--- config.mk ---
export PLATFORM = asap7
export DESIGN_NAME = irq_collect
export DESIGN_NICKNAME = d
export VERILOG_FILES = /design/src/rtl/irq_collect.sv
export SDC_FILE = /design/constraint.sdc
export NUM_CORES = 1
export LEC_CHECK = 0
export BUFFER_PORTS_ARGS = -buffer_cell BUFx2_ASAP7_75t_R
export CORE_MARGIN = 1
export CORE_UTILIZATION = 45
export CORNER = BC
export DETAILED_ROUTE_END_ITERATION = 10
export GPL_TIMING_DRIVEN = 0
export PLACE_DENSITY = 0.8
export SYNTH_ARGS = -nofsm -noshare
export SYNTH_HDL_FRONTEND = slang
export SYNTH_SLANG_ARGS = --single-unit
--- constraint.sdc ---
# times in ps, capacitances in fF
create_clock -name clk -period 180 [get_ports clk]
set_input_delay 36 -clock clk [delete_from_list [all_inputs] [get_ports clk]]
set_output_delay 36 -clock clk [all_outputs]
set_load 3 [all_outputs]
--- src/rtl/irq_collect.sv ---
// Interrupt request collector: synchronizes eight async request lines, latches rising
// edges as pending events, and offers one encoded ID at a time under a valid/ack handshake.
module irq_collect #(
  parameter int SYNC_STAGES = 2
) (
  input  logic       clk,
  input  logic       rst_n,
  input  logic [7:0] req,
  input  logic [7:0] mask,
  output logic [7:0] pend,
  input  logic [2:0] enc_idx,
  output logic       irq_valid,
  output logic [2:0] irq_id,
  input  logic       irq_ack,
  output logic [7:0] ovf,
  input  logic       ovf_clr
);

  typedef enum logic {IDLE, OFFER} state_t;

  logic [SYNC_STAGES-1:0][7:0] sync_reg;
  logic [7:0] prev_reg;
  logic [7:0] raw_reg;
  logic [7:0] ovf_reg;
  state_t     state_reg;
  logic       irq_valid_reg;
  logic [2:0] irq_id_reg;

  logic [7:0] sync_last;
  logic [7:0] edge_vec;
  logic [7:0] clr_vec;
  logic [7:0] raw_next;
  logic [7:0] ovf_set;
  logic [7:0] ovf_next;
  logic       ack_fire;

  assign sync_last = sync_reg[SYNC_STAGES-1];
  assign edge_vec  = sync_last & ~prev_reg;
  assign ack_fire  = (state_reg == OFFER) && irq_ack;

  // A new edge on the bit being acknowledged re-arms it instead of counting as lost.
  genvar gi;
  generate
    for (gi = 0; gi < 8; gi++) begin : g_bit
      assign clr_vec[gi]  = ack_fire && (irq_id_reg == 3'(gi));
      assign raw_next[gi] = (raw_reg[gi] & ~clr_vec[gi]) | edge_vec[gi];
      assign ovf_set[gi]  = edge_vec[gi] & raw_reg[gi] & ~clr_vec[gi];
    end
  endgenerate

  assign ovf_next = (ovf_clr ? 8'h00 : ovf_reg) | ovf_set;

  always_ff @(posedge clk or negedge rst_n) begin
    if (!rst_n) begin
      sync_reg <= '0;
      prev_reg <= 8'h00;
      raw_reg  <= 8'h00;
      ovf_reg  <= 8'h00;
    end else begin
      sync_reg[0] <= req;
      for (int s = 1; s < SYNC_STAGES; s++) begin
        sync_reg[s] <= sync_reg[s-1];
      end
      prev_reg <= sync_last;
      raw_reg  <= raw_next;
      ovf_reg  <= ovf_next;
    end
  end

  // The offered ID is captured on entry to OFFER and frozen until acknowledged.
  always_ff @(posedge clk or negedge rst_n) begin
    if (!rst_n) begin
      state_reg     <= IDLE;
      irq_valid_reg <= 1'b0;
      irq_id_reg    <= 3'd0;
    end else begin
      case (state_reg)
        IDLE: begin
          if (pend != 8'h00) begin
            state_reg     <= OFFER;
            irq_valid_reg <= 1'b1;
            irq_id_reg    <= enc_idx;
          end
        end
        OFFER: begin
          if (irq_ack) begin
            state_reg     <= IDLE;
            irq_valid_reg <= 1'b0;
          end
        end
        default: begin
          state_reg     <= IDLE;
          irq_valid_reg <= 1'b0;
        end
      endcase
    end
  end

  assign pend      = raw_reg & mask;
  assign irq_valid = irq_valid_reg;
  assign irq_id    = irq_id_reg;
  assign ovf       = ovf_reg;

endmodule
* After elaboration in Yosys (flattened, before gate mapping) *
Index checks and enable logic that the tools add are counted.

operators by class
  reduce and logical (&&, ||, !) cells = 13
  equal/unequal tests = 9
  muxes and demuxes = 7
  bitwise operators = 45

operators with widths
  kind                                                              number
  1-bit AND                                                         24
  8-bit AND                                                         2
  3-bit == test (second input constant)                             4
  1-bit logical AND                                                 9
  1-bit NOT                                                         9
  8-bit two-way mux                                                 1
  8-bit NOT                                                         1
  1-bit bitwise OR                                                  8
  8-bit bitwise OR                                                  1
  8-bit nonzero test                                                1
  3-bit by 2-bit == test with 1-bit output (second input constant)  2
  1-bit two-way mux                                                 4
  2-bit != test (second input constant)                             2
  1-bit case mux with 2 select lines                                2
  2-bit AND reduction                                               2
  3-bit by 1-bit == test with 1-bit output (second input constant)  1
  3-bit zero test                                                   1

word-level totals
  input bits = 23
  flip-flop bits (word level) = 45
  word-level logic and storage cells = 82
  output and inout bits = 20

* Logic depth before layout (Yosys ltp) *
Gate-level depths: netlist of the first run.

  depth in word-level cells = 5
  mapped depth = 5
  mapped depth without buffers = 5

* Worst setup path before layout of the first run *
No wires, ideal clock.

  path type = register to register
  start = register irq_id_reg[1], in the netlist irq_id[1]
  end = register ovf_reg[2], in the netlist ovf[2]
  stages on the path, launching flop included = 6
  setup time = 15.3 ps
  data required time = 164.7 ps
  slack = 33.9 ps
  data arrival time = 130.8 ps
  cell sequence = DFFASRHQNx1 > INVx2 > AND2x2 > AO21x1 > OR3x1 > OAI21x1

between the ends
  word-level cells in the longest chain between the ends = 5

RTL lines
  item                                      line  RTL
  from (decl)                               27    logic [2:0] irq_id_reg;
  from (signal assigned)                    82    irq_id_reg <= enc_idx;
  3-bit by 2-bit == test with 1-bit output  45    assign clr_vec[gi] = ack_fire && (irq_id_reg == 3'(gi));
  1-bit logical AND                         45
  1-bit NOT                                 47    assign ovf_set[gi] = edge_vec[gi] & raw_reg[gi] & ~clr_vec[gi];
  1-bit AND                                 47
  8-bit bitwise OR                          51    assign ovf_next = (ovf_clr ? 8'h00 : ovf_reg) | ovf_set;
  via ovf_next[2]                           34    logic [7:0] ovf_next;
  to (signal assigned)                      66    ovf_reg <= ovf_next;
  to (decl)                                 24    logic [7:0] ovf_reg;

The timed path passes the listed nets, and every way through them passes these cells.
A chain may end at the register's enable or synchronous reset.

* Final worst setup path of the first run *
  start = register raw_reg[7]
  end = output pend[7]

between the ends
  word-level cells in the longest chain between the ends = 1

RTL lines
  item                    line  RTL
  from (decl)             23    logic [7:0] raw_reg;
  from (signal assigned)  65    raw_reg <= raw_next;
  8-bit AND               99    assign pend = raw_reg & mask;
  to (decl)               10    output logic [7:0] pend,

No other way between the ends.

==> metrics.md, run 1 <==
| Metric | Value |
|---|---|
| Setup crit end kind | primary output |
| Cell variety after synth | 25 |
| R2R depth | 5 |
| Maximum vdd drop | ~0.0052 V |
| Setup crit start | raw_reg[7] |
| Area Growth Syn to Fin | 30.7% |
| Final setup margin | 7.04 ps |
| Top-area cell type share of the netlist area | 64.9% |
| Root Driver | BUFx2 |
| Number of fill cells in the layout | between 300 and 400 |
| Die width | 9.65 um |
| DRT iter0 DRCs | 44 |
| Synth Flop Type | DFFASRHQNx1 |
| Routability congestion estimate from global placement | between 0.5 and 0.6 |
| Largest net degree at the start of global routing | 46 |
| Avg Inst Size Synth | 0.174 um2 |
| Top cell type by total area after synthesis | DFFASRHQNx1 |
| Type of the worst min-delay path | in -> reg |
| Core area | about 58 um2 |
| Total number of vias | around 1,600 |
| IO Pins | 43 |
| DRT Pass-1 Iters | 2 |
| Register Area | 17.1 um2 |
| Final Skew | 4.11 ps |
| RSZ-0062 raised after global routing | no |
| Drt via density | 5.19 |
| Seq/Total Area, Yosys | 64.9% |
| Cells after Synth | 151 |
| Dpl hpwl | 317 um |
| Cell row count | 28 |
| LEAKAGE | between 10 and 15 nW |
| Synthesized flop and latch total | 45 |
| Pins Over Slew Limit | 0 |
| First-pass GRT wire length | 679 um |
| Synth Warn # | 1 |
| P per Cell Area | 23,000 nW/um2 |
| Worst setup SP type | register |
| Port Buffer Count | slightly above 40 |
| End of the critical path | pend[7] |
| Dominant cells by area after synthesis | DFFASRHQNx1 65%, INVx1 6.5%, OAI21x1 5.3% |
| CTS tree | done |
| Final setup fails | 0 |
| Max Freq | 5780 MHz |
| Initial Util | 45.7% |
| CTS Buffer Depth | 2 |
| Nets | 274 |
| FF-to-FF End | irq_id[2] |
| Slew headroom | 51.0% |
| Pre-CTS setup slack | between 20 and 30 ps |
| Most common cell in the netlist | DFFASRHQNx1 |
| Period Utilization, post-route | 96.1% |
| Htree depth | 2 |
| CTS sink count | 45 |
| Total CTS buffers | 5 |
| Setup Buffers After CTS | 0 |
| Clock transition at path regs | around 30 ps |
| Total Routing Usage GR | 5.96% |
| Antenna diode count | 0 |
| Maxcap violations | 0 |
| Area of the multi-input gates | ~7 um2 |
| RR Startpoint | raw_reg[0] |
| Worst-Skew Late Latency | 40 ps |
| Final hold vios | 0 |
| Outcome | finished, final reports clean |
| Commonest cells in the netlist | 45 x DFFASRHQNx1, 39 x INVx1, 12 x OAI21x1 |
| Crit Path Max Fanout | 2 |
| Post-route DRC | 0 |
| Required time of the critical path | 144 ps |
| Reg2Reg Setup Slack | 23 ps |
| Post-Route WL | 410 um |
| Share of cells above drive strength 1 | 34.5% |
| Crit path DAT | 137 ps |
| Number of global-route vias before repair | 1,571 |
| Post-synthesis async set-or-reset flop share | 100% |
| Post-route ant nets | 0 |
| Kind of critical path | reg -> out |
| Synth Cell Area | 26.3 um2 |
| Die area | 93.0 um2 |
| Minimum clock period | roughly 170 ps |
| Total grt overflow | 0 |
| Drt wl/cell | 1.33 um |
| Worst-margin pin slew | 157 ps |
| Die Ht | 9.65 um |
| Setup_tns | 0 ps |
==> layer usage <==
metal	GRT usage, %	share of wire, %	wire, um	vias up
M7	0	0	0	-
M6	0	0	0	0
M5	2.27	4.9	20	0
M4	3.08	11	44	26
M3	12.5	52	215	83
M2	11.3	32	131	876
M1	-	-	-	615
==> report_power, final <==
| part | internal [mW] | switching [mW] | total [mW] |
|---|---|---|---|
| combinational | 0.0769 | 0.0991 | 0.176 |
| sequential | 0.347 | 0.0246 | 0.372 |
| clock | 0.125 | 0.117 | 0.242 |
==> metrics by stage <==
step,instance area [um2],hold WS [ps],power (mW),std cells,utilization [%]
5_1_grt,34.4,0.498,0.815,308,59.7
6_report,34.4,3.49,0.790,308,59.7
3_3_place_gp,32.8,30.9,0.552,292,57.1
4_1_cts,34.4,2.71,0.795,308,59.7
2_1_floorplan,28.2,19.1,0.500,195,-
3_5_place_dp,32.8,31.1,0.555,292,57.1
==> worst min-delay path by stage <==
stage | start | end | slack (ps) | depth (start not counted)
2_1_floorplan | rst_n | irq_id[0] | 19 | 0
3_3_place_gp | sync_reg[5] | sync_last[5] | 31 | 1
3_5_place_dp | sync_reg[2] | sync_last[2] | 31 | 1
4_1_cts | req[4] | sync_reg[4] | 3 | 2
5_1_grt | req[1] | sync_reg[1] | 0.5 | 2
6_report | req[4] | sync_reg[4] | 3 | 2
==> cell families (layout without fill, tap and decap cells) <==
logic type             count (synthesis)  after routing  share of synthesized area, %
flip-flops                            45             45                          64.9
AO/OA/AOI/OAI                         33             33                          15.5
buffers and inverters                 46            103                          8.26
other                                  1             45                         0.166
AND/OR/NAND/NOR                       26             26                          11.3
==> cell usage in the layout, fill, tap and decap left out, drive strengths merged <==
master      n
AOI21       2
OAI21      12
AO211       3
TIEHI      45
AND2       10
NOR3        2
NOR2        1
BUF        58
AND3        4
OR4         2
AO21        6
OA21        5
OR3         5
DFFASRHQN  45
NAND2       2
AO22        2
OAI22       2
INV        45
AO32        1
==> critical path: stages, from the launching register on <==
cell,delay [ps]
DFFASRHQNx1,50
INVx1,13
AND2x2,17
BUFx2,16
==> final cells by class <==
type	count	area share, %
sequential	45	49.6
multi-input combinational	59	20.4
timing repair buffer	49	10.4
inverter	45	6.11
tie	45	5.73
tap	56	4.75
clock buffer	8	2.76
buffer	1	0.212
==> repair_timing <==
item / CTS / global route
resized for setup: 0 / 0
endpoints found under the setup margin: 0 / 0
hold endpoints to repair: 8 / 0
hold buffers: 8 / 0
Power figures use the tool's default switching activity.
==> run 2: changes to the inputs <==
Clock period 180 ps to 225 ps, I/O delays scaled along.
==> run 2 against run 1 <==
Sequential cell count did not move. Combinational power fell by 20%. Critical endpoint unchanged. Sequential power fell by 20%. Utilization did not move.
==> metrics.md, run 2 (synthesis results as in run 1) <==
| Metric | Value |
|---|---|
| Outcome | finished, final reports clean |
| Fin area | approximately 34 um2 |
| LEAKAGE | 14.5 nW |
| Largest net degree at the start of global routing | 46 |
| Worst-Skew Late Latency | 40 ps |
| Total grt overflow | 0 |
| Type of the worst min-delay path | in -> reg |
| Area Growth Syn to Fin | 30.7% |
| Total Power | approximately 630 uW |
| Setup_tns | 0 ps |
| Commonest non-fill, non-tap cell in the layout | BUFx2 |
| Total Routing Usage GR | about 6% |
| Post-route DRC | 0 |
| CTS sink count | 45 |
| DR WL M3 | approximately 220 um |
| Commonest non-fill, non-tap cells in the layout | 55 x BUFx2, 45 x DFFASRHQNx1, 45 x TIEHIx1 |
| Core area | 57.6 um2 |
| Final setup fails | 0 |
| Area of the multi-input gates | 7.03 um2 |
| Placed Area | 32.8 um2 |
| Setup crit end kind | primary output |
| Die width | 9.65 um |
| Share of cells above drive strength 1 | between 30% and 40% |
| Minimum clock period | 182 ps |
| Register Area | approximately 17 um2 |
| Dpl hpwl | 317 um |
| Maximum vdd drop | 0.00415 V |
| Post-route ant nets | 0 |
| Drt via density | approximately 5.2 |
| DRT iter0 DRCs | between 40 and 50 |
| Port Buffer Count | 41 |
| M4 Routed Length | between 40 and 50 um |
| Htree depth | 2 |
| Crit path DAT | 137 ps |
| Max Freq | 5500 MHz |
| Total CTS buffers | 5 |
| CTS Buffer Depth | 2 |
| Clock transition at path regs | around 30 ps |
| Fin util | 59.7% |
| Number of fill cells in the layout | 310 |
| Post-Route WL | 412 um |
| Kind of critical path | reg -> out |
| Maxcap violations | 0 |
| Die area | 93.0 um2 |
| Number of global-route vias before repair | between 1,500 and 2,000 |
| Worst-margin pin slew | 155 ps |
| IO Pins | 43 |
| Wire length on M2 | 133 um |
| Final hold vios | 0 |
| Cell row count | 28 |
| Total number of vias | between 1,500 and 2,000 |
| Crit Path Max Fanout | 2 |
| RSZ-0062 raised after global routing | no |
| Pins Over Slew Limit | 0 |
| Drt wl/cell | 1.34 um |
| Initial Util | 45.7% |
| Die Ht | approximately 9.6 um |
| Worst setup SP type | register |
| Antenna diode count | 0 |
| First-pass GRT wire length | 665 um |
| CTS tree | done |
| Nets | 274 |
| P per Cell Area | about 18,000 nW/um2 |
| Root Driver | BUFx2 |
| Slew headroom | 51.5% |
| Routability congestion estimate from global placement | 0.552 |
| Final Skew | a little over 4 ps |
| Period Utilization, post-route | 80.9% |
| Required time of the critical path | around 180 ps |
| DRT Pass-1 Iters | 2 |
==> run 2: cell counts in the layout (fill, tap and decap cells not counted) <==
Identical to the previous run, type by type.
==> run 2: where the power goes <==
part / leakage, nW / internal, mW / switching [mW] / total [mW]
combinational: 8.34 / 0.0615 / 0.0794 / 0.141
sequential: 5.41 / 0.278 / 0.0197 / 0.297
clock: 0.750 / 0.100 / 0.0937 / 0.194
total: 14.5 / 0.440 / 0.193 / 0.632
==> run 2: critical path: stages, from the launching register on <==
cell,delay [ps]
DFFASRHQNx1,50
INVx1,13
AND2x2,17
BUFx2,16
==> run 2: path summary, 6_finish.rpt <==
kind                                     end        start  cells past startpoint  slack (ps)
min in group asynchronous             ovf[4]        rst_n                      1          23
worst min-delay path             sync_reg[4]       req[4]                      2          12
worst min register to register  sync_last[0]  sync_reg[0]                      1          27
worst max-delay path                 pend[7]   raw_reg[7]                      3          43
max in group asynchronous        sync_reg[2]        rst_n                      1         162
worst max register to register     irq_id[2]   raw_reg[0]                      5          68
==> run 2: metrics by stage <==
step	instances	setup slack [ps]	hold slack, ps
6_report	308	43.1	12.4
3_5_place_dp	292	74.1	31.1
3_3_place_gp	292	74.7	30.9
2_1_floorplan	195	78.9	28.1
5_1_grt	308	38.4	9.50
4_1_cts	301	42.7	0.258
==> run 2: cell type report <==
class / instances / share of cell area, %
inverters: 45 / 6.11
well taps: 56 / 4.75
tie cells: 45 / 5.73
repair buffers: 49 / 10.4
clock buffers: 8 / 2.76
multi-input cells: 59 / 20.4
plain buffers: 1 / 0.212
flip-flops and latches: 45 / 49.6
==> run 2: per-layer routing <==
metal	vias up	GRT usage, %	share of wire [%]
M4	26	3.22	10
M7	-	0	0
M5	0	2.37	4.9
M2	884	11.2	32
M3	79	12.0	52
M1	615	-	-
M6	0	0	0
==> run 2: repair_timing <==
action / 4_1_cts / 5_1_grt
hold endpoints to repair: 1 / 7
hold buffers: 1 / 7
setup buffers: 0 / 0
gates resized for setup: 0 / 0
==> run 3: changes to the inputs <==
Settings changed: ABC_AREA set to 1, PLACE_DENSITY 0.8 to 0.82.
Clock period 225 ps to 150 ps, I/O delays scaled along.
==> run 3 against run 2 <==
Combinational power grew to 5.0 times the previous value. Final cell count is 21% higher. Register-to-register slack got worse by 69 ps. The run now ends with negative setup slack unresolved.
==> metrics.md, run 3 <==
| Metric | Value |
|---|---|
| Outcome | finished with violations |
| Failing checks | negative setup slack |
| Drt via density | 5.05 |
| Maximum vdd drop | 0.00844 V |
| Dpl hpwl | 328 um |
| Routability congestion estimate from global placement | 0.536 |
| Crit path DAT | 127 ps |
| Final hold vios | 0 |
| Commonest non-fill, non-tap cells in the layout | 58 x BUFx2, 45 x DFFASRHQNx1, 45 x TIEHIx1 |
| Internal power | 934 uW |
| Total grt overflow | 0 |
| Seq/Total Area, Yosys | 62.2% |
| Final setup margin | -7.13 ps |
| Initial Util | 46.7% |
| Grt M2 use | 11.9% |
| Worst-Skew Late Latency | between 40 and 50 ps |
| Sequential share of power | 38.7% |
| Cells after Synth | 177 |
| Htree depth | 2 |
| CP Cell Sequence | INVx2, NAND2x2, INVx2, BUFx6f |
| Total Routing Usage GR | just over 6% |
| Minimum clock period | 157 ps |
| CP max-delay cell | DFFASRHQNx1 |
| Worst setup SP type | register |
| DRT iter0 DRCs | 35 |
| Commonest cells in the netlist | 45 x DFFASRHQNx1, 36 x INVx1, 26 x NAND2x1 |
| Number of global-route vias before repair | 1,751 |
| Post-route DRC | 0 |
| M3 Use GR | 12.5% |
| RSZ-0062 raised after global routing | yes |
| Most common cell in the netlist | DFFASRHQNx1 |
| Top cell type by total area after synthesis | DFFASRHQNx1 |
| Total Power | 1.49 mW |
| Avg Inst Size Synth | approximately 0.15 um2 |
| Cell variety after synth | 16 |
| Grt peak-use layer | M3 |
| Pins Over Slew Limit | 0 |
| Logic pwr share | a little under half |
| Grt M4 use | under 10% |
| DRT Pass-1 Iters | 2 |
| Period Utilization, post-route | 105% |
| Synthesized flop and latch total | 45 |
| IO Pins | 43 |
| Crit-path max cell delay | 49 ps |
| Total number of vias | 1,880 |
| Top-area cell type share of the netlist area | 62.2% |
| Clock transition at path regs | 27 ps |
| Die Ht | 9.81 um |
| Antenna diode count | 0 |
| CTS sink count | 45 |
| Synth Flop Type | DFFASRHQNx1 |
| Area Growth Syn to Fin | 42.4% |
| Synth Cell Area | 27.4 um2 |
| First-pass GRT wire length | 753 um |
| Post-route ant nets | 0 |
| Dominant cells by area after synthesis | DFFASRHQNx1 62%, NAND2x1 8.3%, INVx1 5.7% |
| CTS tree | done |
| Post-route insts no fill | 372 |
| Post-Route WL | 474 um |
| Cell row count | 28 |
| Port Buffer Count | just over 40 |
| Final setup fails | 8 |
| Top delay family on crit path | flip-flops |
| Total CTS buffers | 5 |
| Nets | approximately 340 |
| Drt wl/cell | around 1.3 um |
| Slew headroom | 51.2% |
| Clk pwr share | 13.8% |
| Max Freq | 6360 MHz |
| Maxcap violations | 0 |
| Synth Warn # | 1 |
| Min Hold Slack | 6.87 ps |
| Fin util | between 60% and 70% |
| LEAKAGE | 18.4 nW |
| Largest net degree at the start of global routing | 46 |
| Worst-margin pin slew | 156 ps |
| Die width | 9.81 um |
| CP dominant cell by count | INVx2 |
| Commonest non-fill, non-tap cell in the layout | BUFx2 |
| Die area | about 96 um2 |
| Crit Path Max Fanout | 2 |
| Switching share of total power | 37.4% |
| Root Driver | BUFx2 |
| Placed instance count | 318 |
| Final Skew | 4.66 ps |
| Core area | 58.8 um2 |
| Post-synthesis async set-or-reset flop share | 100% |
| Required time of the critical path | between 100 and 150 ps |
| CTS Buffer Depth | 2 |
| Type of the worst min-delay path | in -> reg |
| Setup crit end kind | primary output |
| Share of cells above drive strength 1 | 41.5% |
| P per Cell Area | 38,200 nW/um2 |
| Sw Pwr | 558 uW |
| Kind of critical path | reg -> out |
| Worst Path Buf+Inv | 3 |
-- run 3: kinds of logic after synthesis --
family                 after synthesis  share of synthesized area, %
AND/OR/NAND/NOR                     54                          18.5
buffers and inverters               48                          8.35
flip-flops                          45                          62.2
AO/OA/AOI/OAI                       29                          10.8
other                                1                         0.159
-- run 3: cell type report --
type	count	area (um2)
Sequential cell	45	17.1
Clock buffer	8	0.583
Fill cell	288	19.7
Tap cell	56	1.63
Multi-Input combinational cell	83	8.21
Inverter	47	2.23
Buffer	1	0.0729
Tie cell	45	1.97
Timing Repair Buffer	87	7.30
-- run 3: repair_timing --
item | CTS | global route
endpoints found under the hold margin | 10 | 1
gates resized for setup | 14 | 8
pin swaps | 11 | 20
setup buffers | 18 | 11
endpoints found under the setup margin | 14 | 22
hold buffers | 18 | 1
-- run 3: through the flow --
step	setup TNS, ps	worst slack (ps)	instance area (um2)
finish	-17.2	-7.13	39.1
global route	-74.4	-13.4	39.1
CTS	-25.9	-11.6	37.9
detailed placement	0	3.60	34.0
global placement	0	4.73	34.0
floorplan	0	11.5	29.3
-- run 3: worst reg2reg max path: cells and delay by family, from the launching register on --
kind                   cells  stage delay [ps]
and+or+nand+nor            5               49
AOI/OAI and AO/OA          1               20
buffers and inverters      1               15
DFF                        1               53
-- run 3: power groups by stage --
stage                     Combinational, mW  Clock [mW]  Sequential (mW)
after floorplan                       0.375           0            0.599
after global placement                0.490           0            0.603
after detailed placement              0.493           0            0.606
after CTS                             0.632       0.211            0.582
after global routing                  0.734       0.220            0.583
final                                 0.709       0.205            0.577
-- run 3: worst paths after layout --
check | startpoint | end | slack, ps | depth (start not counted)
min in group asynchronous | rst_n | sync_last[1] | 9 | 1
hold / removal | irq_ack | state_reg | 7 | 3
hold reg to reg | sync_reg[4] | sync_last[4] | 31 | 1
setup / recovery | raw_reg[4] | pend[4] | -7 | 4
max in group asynchronous | rst_n | prev_reg[2] | 103 | 1
setup reg to reg | raw_reg[1] | irq_id[1] | -0.6 | 7
-- run 3: metal layers --
layer  up-vias  wire, um
M4          25        45
M1         746         -
M3         105       236
M2        1004       166
M6           0         0
M7           -         0
M5           0        25
